File: config.mk
export PLATFORM = ihp-sg13g2
export DESIGN_NAME = gem_trigger_rx_deframer
export DESIGN_NICKNAME = d
export VERILOG_FILES = /design/src/rtl/gem_trigger_rx_deframer.sv
export SDC_FILE = /design/constraint.sdc
export NUM_CORES = 1
export LEC_CHECK = 0
export ABC_CLOCK_PERIOD_IN_PS = 8700
export BUFFER_PORTS_ARGS = -buffer_cell sg13g2_buf_2
export CAP_MARGIN = 20
export CORE_ASPECT_RATIO = 1.5
export CORE_MARGIN = 20
export CORE_UTILIZATION = 30
export DETAILED_ROUTE_END_ITERATION = 16
export PLACE_DENSITY = 0.58
export SYNTH_ARGS = -nofsm -noshare
export SYNTH_HDL_FRONTEND = slang
export SYNTH_SLANG_ARGS = --single-unit
File: constraint.sdc
create_clock -name clk_160 -period 8.7 [get_ports clk_160]
set_clock_uncertainty 0.15 [all_clocks]
set_input_delay 1.305 -clock clk_160 [delete_from_list [all_inputs] [get_ports clk_160]]
set_output_delay 1.305 -clock clk_160 [all_outputs]
set_load 0.05 [all_outputs]
File: src/rtl/gem_trigger_rx_deframer.sv
// Trigger-link RX deframer: aligns on the per-BX comma, checks link integrity,
// recovers 4 clusters + BC0/overflow per frame, tracks lock and orbit spacing.
module gem_trigger_rx_deframer #(
  parameter int LOCK_FRAMES  = 32,
  parameter int UNLOCK_ERRS  = 4,
  parameter int BX_PER_ORBIT = 3564,
  parameter int ERRCNT_W     = 16
) (
  input  logic                clk_160,
  input  logic                reset_i,
  input  logic [15:0]         rx_data,
  input  logic [1:0]          rx_charisk,
  input  logic [1:0]          rx_disperr,
  input  logic [1:0]          rx_notintable,
  output logic [13:0]         cluster0,
  output logic [13:0]         cluster1,
  output logic [13:0]         cluster2,
  output logic [13:0]         cluster3,
  output logic [3:0]          valid_clusters,
  output logic                bc0,
  output logic                overflow,
  output logic                frame_valid,
  output logic                locked,
  output logic [ERRCNT_W-1:0] frame_err_cnt,
  output logic [ERRCNT_W-1:0] bc0_err_cnt,
  output logic [ERRCNT_W-1:0] lock_loss_cnt,
  input  logic                cnt_clear
);

  localparam int GW  = $clog2(LOCK_FRAMES + 1);
  localparam int BW  = $clog2(UNLOCK_ERRS + 1);
  localparam int BXW = $clog2(BX_PER_ORBIT);
  localparam logic [GW-1:0]  GOOD_LAST = GW'(LOCK_FRAMES - 1);
  localparam logic [BW-1:0]  BAD_LAST  = BW'(UNLOCK_ERRS - 1);
  localparam logic [BXW-1:0] BX_LAST   = BXW'(BX_PER_ORBIT - 1);

  typedef enum logic [1:0] {HUNT, SYNC, LOCKED} state_t;

  state_t         state, state_nxt;
  logic [1:0]     phase;
  logic           bad_acc;
  logic [39:0]    d_sh;
  logic           sh_bc0, sh_ovf;
  logic [GW-1:0]  good_cnt;
  logic [BW-1:0]  bad_cnt;
  logic [BXW-1:0] bx_cnt;
  logic           bc0_seen;

  // comma decode on the low byte
  logic k_ok, k_bc0, k_ovf, comma_ok, word_err, word_bad;
  always_comb begin
    k_ok  = 1'b1;
    k_bc0 = 1'b0;
    k_ovf = 1'b0;
    case (rx_data[7:0])
      8'hBC: ;
      8'hF7: k_bc0 = 1'b1;
      8'hFC: k_ovf = 1'b1;
      8'h1C: begin k_bc0 = 1'b1; k_ovf = 1'b1; end
      default: k_ok = 1'b0;
    endcase
  end

  assign comma_ok = k_ok && (rx_charisk == 2'b01);
  assign word_err = |{rx_disperr, rx_notintable};
  assign word_bad = (phase == 2'd0) ? (!comma_ok || word_err)
                                    : (|rx_charisk || word_err);

  logic        frame_done, frame_bad;
  logic [55:0] frame_d;
  assign frame_done = (state != HUNT) && (phase == 2'd3);
  assign frame_bad  = bad_acc || word_bad;
  assign frame_d    = {rx_data, d_sh};

  // FSM control strobes
  logic good_clr, good_inc, bad_clr, bad_inc;
  logic out_en, frame_err_inc, lock_loss_inc;

  always_ff @(posedge clk_160 or posedge reset_i) begin
    if (reset_i) state <= HUNT;
    else         state <= state_nxt;
  end

  always_comb begin
    state_nxt     = state;
    good_clr      = 1'b0;
    good_inc      = 1'b0;
    bad_clr       = 1'b0;
    bad_inc       = 1'b0;
    out_en        = 1'b0;
    frame_err_inc = 1'b0;
    lock_loss_inc = 1'b0;
    case (state)
      HUNT: begin
        if (comma_ok && !word_err) begin
          state_nxt = SYNC;
          good_clr  = 1'b1;
        end
      end
      SYNC: begin
        if (frame_done) begin
          if (frame_bad) begin
            state_nxt = HUNT;
          end else begin
            good_inc = 1'b1;
            if (good_cnt == GOOD_LAST) begin
              state_nxt = LOCKED;
              out_en    = 1'b1;
              bad_clr   = 1'b1;
            end
          end
        end
      end
      LOCKED: begin
        if (frame_done) begin
          if (frame_bad) begin
            bad_inc       = 1'b1;
            frame_err_inc = 1'b1;
            if (bad_cnt == BAD_LAST) begin
              state_nxt     = HUNT;
              lock_loss_inc = 1'b1;
            end
          end else begin
            bad_clr = 1'b1;
            out_en  = 1'b1;
          end
        end
      end
      default: state_nxt = HUNT;
    endcase
  end

  assign locked = (state == LOCKED);

  // HUNT parks phase at 0; the word after a comma is phase 1
  always_ff @(posedge clk_160 or posedge reset_i) begin
    if (reset_i)              phase <= 2'd0;
    else if (state == HUNT)   phase <= (comma_ok && !word_err) ? 2'd1 : 2'd0;
    else                      phase <= phase + 2'd1;
  end

  always_ff @(posedge clk_160 or posedge reset_i) begin
    if (reset_i)                              bad_acc <= 1'b0;
    else if (state == HUNT || phase == 2'd3)  bad_acc <= 1'b0;
    else                                      bad_acc <= bad_acc | word_bad;
  end

  // payload of words 0..2 held until word3 completes the frame
  always_ff @(posedge clk_160 or posedge reset_i) begin
    if (reset_i) begin
      d_sh   <= '0;
      sh_bc0 <= 1'b0;
      sh_ovf <= 1'b0;
    end else begin
      case (phase)
        2'd0: begin
          d_sh[7:0] <= rx_data[15:8];
          sh_bc0    <= k_bc0;
          sh_ovf    <= k_ovf;
        end
        2'd1:    d_sh[23:8]  <= rx_data;
        2'd2:    d_sh[39:24] <= rx_data;
        default: ;
      endcase
    end
  end

  always_ff @(posedge clk_160 or posedge reset_i) begin
    if (reset_i) begin
      good_cnt <= '0;
      bad_cnt  <= '0;
    end else begin
      if (good_clr)      good_cnt <= '0;
      else if (good_inc) good_cnt <= good_cnt + GW'(1);
      if (bad_clr)       bad_cnt  <= '0;
      else if (bad_inc)  bad_cnt  <= bad_cnt + BW'(1);
    end
  end

  // orbit tracking runs for every frame completed in (or into) LOCKED
  logic frame_counted, bc0_err_inc;
  assign frame_counted = frame_done && (state_nxt == LOCKED);
  assign bc0_err_inc   = out_en && sh_bc0 && bc0_seen && (bx_cnt != BX_LAST);

  always_ff @(posedge clk_160 or posedge reset_i) begin
    if (reset_i) begin
      bx_cnt   <= '0;
      bc0_seen <= 1'b0;
    end else if (state_nxt != LOCKED) begin
      bx_cnt   <= '0;
      bc0_seen <= 1'b0;
    end else if (frame_counted) begin
      if (out_en && sh_bc0) begin
        bx_cnt   <= '0;
        bc0_seen <= 1'b1;
      end else begin
        bx_cnt <= (bx_cnt == BX_LAST) ? '0 : bx_cnt + BXW'(1);
      end
    end
  end

  logic [3:0][13:0] clus_nxt;
  logic [3:0]       vc_nxt;
  assign clus_nxt = frame_d;
  always_comb begin
    vc_nxt = '0;
    for (int i = 0; i < 4; i++) vc_nxt[i] = ~(clus_nxt[i][10:9] == 2'b11);
  end

  always_ff @(posedge clk_160 or posedge reset_i) begin
    if (reset_i) begin
      cluster0       <= '0;
      cluster1       <= '0;
      cluster2       <= '0;
      cluster3       <= '0;
      valid_clusters <= '0;
      bc0            <= 1'b0;
      overflow       <= 1'b0;
      frame_valid    <= 1'b0;
    end else begin
      frame_valid <= out_en;
      if (out_en) begin
        cluster0       <= clus_nxt[0];
        cluster1       <= clus_nxt[1];
        cluster2       <= clus_nxt[2];
        cluster3       <= clus_nxt[3];
        valid_clusters <= vc_nxt;
        bc0            <= sh_bc0;
        overflow       <= sh_ovf;
      end
    end
  end

  function automatic logic [ERRCNT_W-1:0] sat_step(input logic [ERRCNT_W-1:0] c,
                                                   input logic clr, input logic inc);
    if (clr)                  return '0;
    else if (inc && ~&c)      return c + ERRCNT_W'(1);
    else                      return c;
  endfunction

  always_ff @(posedge clk_160 or posedge reset_i) begin
    if (reset_i) begin
      frame_err_cnt <= '0;
      bc0_err_cnt   <= '0;
      lock_loss_cnt <= '0;
    end else begin
      frame_err_cnt <= sat_step(frame_err_cnt, cnt_clear, frame_err_inc);
      bc0_err_cnt   <= sat_step(bc0_err_cnt,   cnt_clear, bc0_err_inc);
      lock_loss_cnt <= sat_step(lock_loss_cnt, cnt_clear, lock_loss_inc);
    end
  end

endmodule

==> results_dict.tcl, run 1 <==
set metrics [dict create \
    run_status "complete, but fails checks" \
    failed_checks "max-fanout violations" \
    rsz0062_at_grt "no" \
    final_layout_size_suffix_gt1_share_pct 21.59 \
    most_frequent_standard_cell_in_the_layout_excluding_fill_and_tap_cells "dfrbpq_1" \
    critPathCaptureType "flop" \
    final.period_utilization_pct 32.02 \
    synth.yosys.seq_area_share_pct 60.45 \
    post-cts-setup-buffer-count 0 \
    setup-violations-final 0 \
    grt_pass1_vias 5833 \
    portBuffers 136 \
    cts_resized 0 \
    crit_fanout 8 \
    ios 137 \
    clock_latency_ns 0.38 \
    holdWs_ns 0.1367 \
    fp.dieW_um 220.0 \
    relSlewSlack_pct 84.88 \
    holdCritPathClass "flop to flop" \
    finalWorstPathRequiredPeriod_ns 2.785 \
    start_util_pct 30.71 \
    signal_arrival_time_at_the_worst_endpoint_ns 2.89 \
    tns_ns 0 \
    pwr_density_cell_nw_per_um2 135.7 \
    grt_overflow_total 0 \
    drt.antenna.violating_nets 0 \
    rd_place_congestion 0.5301 \
    tritoncts "done" \
    post_layout_nonfiller_instances 894 \
    cts.reportedPaths.clkPinSlew_ns 0.03 \
    fill_count 2956 \
    cts.htree.levels 5 \
    route.detailed.drc 0 \
    synth_seq_cells 180 \
    detailedRoute.firstPassIterationCount 4 \
    postSynthCellCount 678 \
    flow.area_growth_from_synthesis_pct 19.91 \
    place_inst 833 \
    ctsHoldBuffers 0 \
    post_drt_via_cell_ratio 5.953 \
    tightestPinTransition_ns 0.3790 \
    tritoncts_num_sinks 180 \
    final_net_count 909 \
    timing.critical_path.from_type "primary input" \
    synth.yosys.warnings 1 \
    max_freq_ghz 0.3590 \
    post_synth.cell_area_avg_um2 21.52 \
    worst_path_class_setup "primary input to flop" \
    global_route_wire_length_before_repair_um 41720 \
    final_cell_mix "dfrbpq_1, buf_2, mux2_1" \
    synth_cell_types 32 \
    grt_use_total_pct 5.314 \
    core_region_area_um2 47500 \
    route.final.wire_length_um 27080 \
    post_drt_wl_per_cell_um 30.29 \
    power_leakage_nw 1980 \
    power.ir.vdd_worst_mv 2.114 \
    antenna_cells 0 \
    drt_iter0_drc 159 \
    synth_fp_nets 703 \
    routed-via-count 5322 \
    floorplan.tapcells 0 \
    die_height_um 310.1 \
    antenna_violations_before_repair 0 \
    dp.final_hpwl_um 20940 \
    final_max_slew_viol_count 0 \
    ctsRootBufferMaster "buf_8" \
    worstPathRequired_ns 8.80 \
    drv.max_cap_violation_count 0 \
    cts-root-to-sink-buffers 3 \
    number_of_hold_violations_in_the_final_report 0 \
    cts_inserted_buffers 49 \
    die_area_um2 68230 \
    drv_fanout 1 \
    synthesis.area_um2 14590 \
    rows 70 \
    pin_count_of_the_biggest_net_entering_global_routing 17 \
]
## critical path: stages
cell and delay [ns]:
buf_2 0.06, or4_1 0.28, or4_1 0.23, a21o_1 0.26, buf_1 0.20, buf_1 0.17
buf_1 0.20, a21oi_1 0.10, a21o_1 0.08
## metal layers
layer / global-route usage (%) / routed length [um] / up-vias
Metal4: 0 / 144 / 0
Metal2: 13.01 / 14350 / 2382
Metal1: - / - / 2915
Metal3: 8.669 / 12590 / 25
Metal5: 0 / 0 / -
## flip-flops by register name, indices dropped and copies added (netlist names), 3 cells and up
name            cells
bad_cnt             3
bc0_err_cnt        16
bx_cnt             12
cluster0           14
cluster1           14
cluster2           14
cluster3           14
d_sh               40
frame_err_cnt      16
good_cnt            6
lock_loss_cnt      16
valid_clusters      4
## through the flow
stage,worst slack (ns),area (um^2),util [%],total power [mW]
4_1_cts,5.920,17490,36.83,2.395
2_1_floorplan,3.980,14590,-,1.514
3_3_place_gp,5.545,15920,33.52,1.572
3_5_place_dp,5.510,15920,33.52,1.574
6_report,5.915,17490,36.83,2.374
5_1_grt,5.786,17490,36.83,2.458
## final timing paths
| path | end | depth (start not counted) | slack [ns] | start |
|---|---|---|---|---|
| max in group asynchronous | bc0_err_cnt[9]$_DFFE_PP0P_ | 7 | 6.05 | reset_i |
| worst max-delay path | valid_clusters[1]$_DFFE_PP0P_ | 9 | 5.91 | rx_notintable[0] |
| worst min register to register | sh_ovf$_DFFE_PP0P_ | 2 | 0.14 | sh_ovf$_DFFE_PP0P_ |
| worst max register to register | valid_clusters[1]$_DFFE_PP0P_ | 8 | 6.82 | phase[0]$_DFF_PP0_ |
| worst min-delay path | sh_ovf$_DFFE_PP0P_ | 2 | 0.14 | sh_ovf$_DFFE_PP0P_ |
| min in group asynchronous | cluster3[13]$_DFFE_PP0P_ | 2 | 1.11 | reset_i |
## cells in the mapped netlist, drive strengths merged
master,n,area (um^2)
a221oi,5,72.58
nor2,73,533.4
nand2,29,217.7
xor2,27,391.9
nand2b,6,54.43
o21ai,12,108.9
buf,38,312.1
or3,1,12.70
nor4,12,163.3
xnor2,25,362.9
or4,3,43.55
and2,13,117.9
a21oi,19,177.8
and4,15,217.7
and3,12,152.4
a21o,9,114.3
mux2,104,1887
dfrbpq,180,8818
a22oi,2,21.70
nand3,20,181.4
inv,23,137.9
nand4,19,206.8
or2,4,36.29
nor3,14,127.0
nor2b,13,117.9
## final cells by class
type	count	area [um^2]	area share [%]
flip-flops and latches	180	8818	50.41
multi-input cells	437	5320	30.41
repair buffers	193	1647	9.418
clock buffers	49	1504	8.599
inverters	23	137.9	0.7883
clock inverters	12	65.32	0.3734
## where the power goes
group	internal [mW]	switching, mW
Sequential	1.29	0.0456
Clock	0.550	0.264
Combinational	0.108	0.117
## cell families (layout without fill, tap and decap cells)
kind of cell / after synthesis / count (layout) / share of synthesized area [%]
compound gates: 47 / 47 / 3.395
mux: 104 / 104 / 12.94
buf+inv: 61 / 277 / 3.085
flops: 180 / 180 / 60.45
xor+xnor: 52 / 52 / 5.174
simple gates: 234 / 234 / 14.96
Power figures use the tool's default switching activity.
==> run 2, diff against run 1 <==
- ABC_CLOCK_PERIOD_IN_PS: 8700 -> 2600
- clock period: 8.7 -> 2.6 ns (I/O delays scaled with it)
==> results_dict.tcl, run 2 (synthesis results as in run 1) <==
set metrics [dict create \
    drv_fanout 1 \
    reg2reg_depth 7 \
    max_ffs_per_register 40 \
    cts_resized 0 \
    most_frequent_standard_cell_in_the_layout_excluding_fill_and_tap_cells "dfrbpq_1" \
    tightestPinTransition_ns 0.4275 \
    die_area_um2 68230 \
    cellInternalPower_mw 6.513 \
    share_clk_of_total_power_pct 34.5 \
    routed-via-count 5331 \
    post_drt_wl_per_cell_um 31.03 \
    worst_path_class_setup "flop to flop" \
    layout.cell_area.non_filler_um2 17530 \
    final_net_count 914 \
    route.detailed.drc 0 \
    holdWs_ns 0.08919 \
    post_layout_nonfiller_instances 899 \
    core_region_area_um2 47500 \
    power_leakage_nw 1980 \
    cts.reportedPaths.clkPinSlew_ns 0.03 \
    cts_inserted_buffers 49 \
    finalWorstPathRequiredPeriod_ns 1.842 \
    cts-root-to-sink-buffers 3 \
    post-cts-setup-buffer-count 0 \
    swShare_pct 18.18 \
    ctsHoldBuffers 0 \
    dp.final_hpwl_um 21220 \
    relSlewSlack_pct 82.95 \
    sequential_cell_area_in_the_final_layout_um2 8818 \
    top_layer_used "Metal4" \
    fp.dieW_um 220.0 \
    ctsRootBufferMaster "buf_8" \
    tritoncts "done" \
    final.period_utilization_pct 70.86 \
    antenna_violations_before_repair 0 \
    pin_count_of_the_biggest_net_entering_global_routing 17 \
    floorplan.tapcells 0 \
    grt_pass1_vias 5648 \
    detailroute.wirelength.metal3_um 12470 \
    tritoncts_num_sinks 180 \
    rd_place_congestion 0.5199 \
    setup-violations-final 0 \
    cts.htree.levels 5 \
    worstPathRequired_ns 2.70 \
    layout.core_utilization_pct 36.91 \
    post_drt_via_cell_ratio 5.930 \
    power_frac_comb_pct 9.4 \
    final_layout_size_suffix_gt1_share_pct 21.80 \
    power.ir.vdd_worst_mv 4.663 \
    ios 137 \
    start_util_pct 30.71 \
    wl_metal2_um 15330 \
    crit_fanout 8 \
    largest_register "d_sh" \
    total_area_of_multi_input_combinational_cells_um2 5320 \
    global_route_wire_length_before_repair_um 41910 \
    final_cell_mix "dfrbpq_1, buf_2, mux2_1" \
    critPathCaptureType "flop" \
    rows 70 \
    number_of_hold_violations_in_the_final_report 0 \
    die_height_um 310.1 \
    power.switching_mw 1.447 \
    pwr_density_cell_nw_per_um2 454.1 \
    fin_total_pwr_mw 7.962 \
    final_max_slew_viol_count 0 \
    grt_use_total_pct 5.426 \
    final_worst_setup_slack_ns 0.7576 \
    drv.max_cap_violation_count 0 \
    clock_latency_ns 0.37 \
    grt_overflow_total 0 \
    max_freq_ghz 0.5428 \
    place_inst 838 \
    run_status "complete, but fails checks" \
    route.final.wire_length_um 27890 \
    placedInstanceArea_um2 15960 \
    tns_ns 0 \
    detailedRoute.firstPassIterationCount 4 \
    whs_path_depth 2 \
    antenna_cells 0 \
    post-place-ws_ns 0.3517 \
    metal4WireLength_um 95 \
    drt.antenna.violating_nets 0 \
    timing.critical_path.from_type "flop" \
    flow.area_growth_from_synthesis_pct 20.20 \
    signal_arrival_time_at_the_worst_endpoint_ns 1.94 \
    failed_checks "max-fanout violations" \
    fill_count 2950 \
    drt_iter0_drc 168 \
    rsz0062_at_grt "no" \
    pwr-share-seq_pct 56.1 \
    portBuffers 136 \
    holdCritPathClass "primary input to flop" \
]
run 2: cell types whose count changed in the layout (fill, tap and decap cells not counted), sizes merged:
cell / previous run / this run
buf: 242 / 247
run 2: worst paths after layout:
path	start	endpoint	slack, ns
min in group asynchronous	reset_i	cluster3[1]$_DFFE_PP0P_	0.19
worst min register to register	sh_ovf$_DFFE_PP0P_	sh_ovf$_DFFE_PP0P_	0.14
worst min-delay path	rx_data[8]	d_sh[0]$_DFFE_PP0P_	0.09
worst max-delay path	phase[0]$_DFF_PP0_	cluster1[5]$_DFFE_PP0P_	0.76
worst max register to register	phase[0]$_DFF_PP0_	cluster1[5]$_DFFE_PP0P_	0.76
max in group asynchronous	reset_i	cluster0[0]$_DFFE_PP0P_	1.44
run 2: power groups by stage:
stage	logic [mW]	registers (mW)	clock network, mW
floorplan	0.529	4.52	0
global placement	0.754	4.50	0
detailed placement	0.764	4.50	0
CTS	0.767	4.47	2.80
global route	0.825	4.50	2.93
finish	0.748	4.47	2.75
run 2: layout make-up:
class / instances / share of cell area (%)
clock buffer: 49 / 8.578
clock inverter: 12 / 0.3725
inverter: 23 / 0.7968
multi-input combinational: 437 / 30.34
sequential: 180 / 50.29
timing repair buffer: 198 / 9.623
run 2: worst max-delay path, cell delays in order (launching register included):
cell and delay (ns):
dfrbpq_1 0.25, nand2_2 0.16, or4_1 0.19, a21o_1 0.24, buf_1 0.21, buf_1 0.16
buf_1 0.20, mux2_1 0.17
run 2: metal layers:
metal,track usage (%),vias up
Metal5,0,-
Metal2,13.64,2391
Metal1,-,2917
Metal3,8.568,23
Metal4,0,0
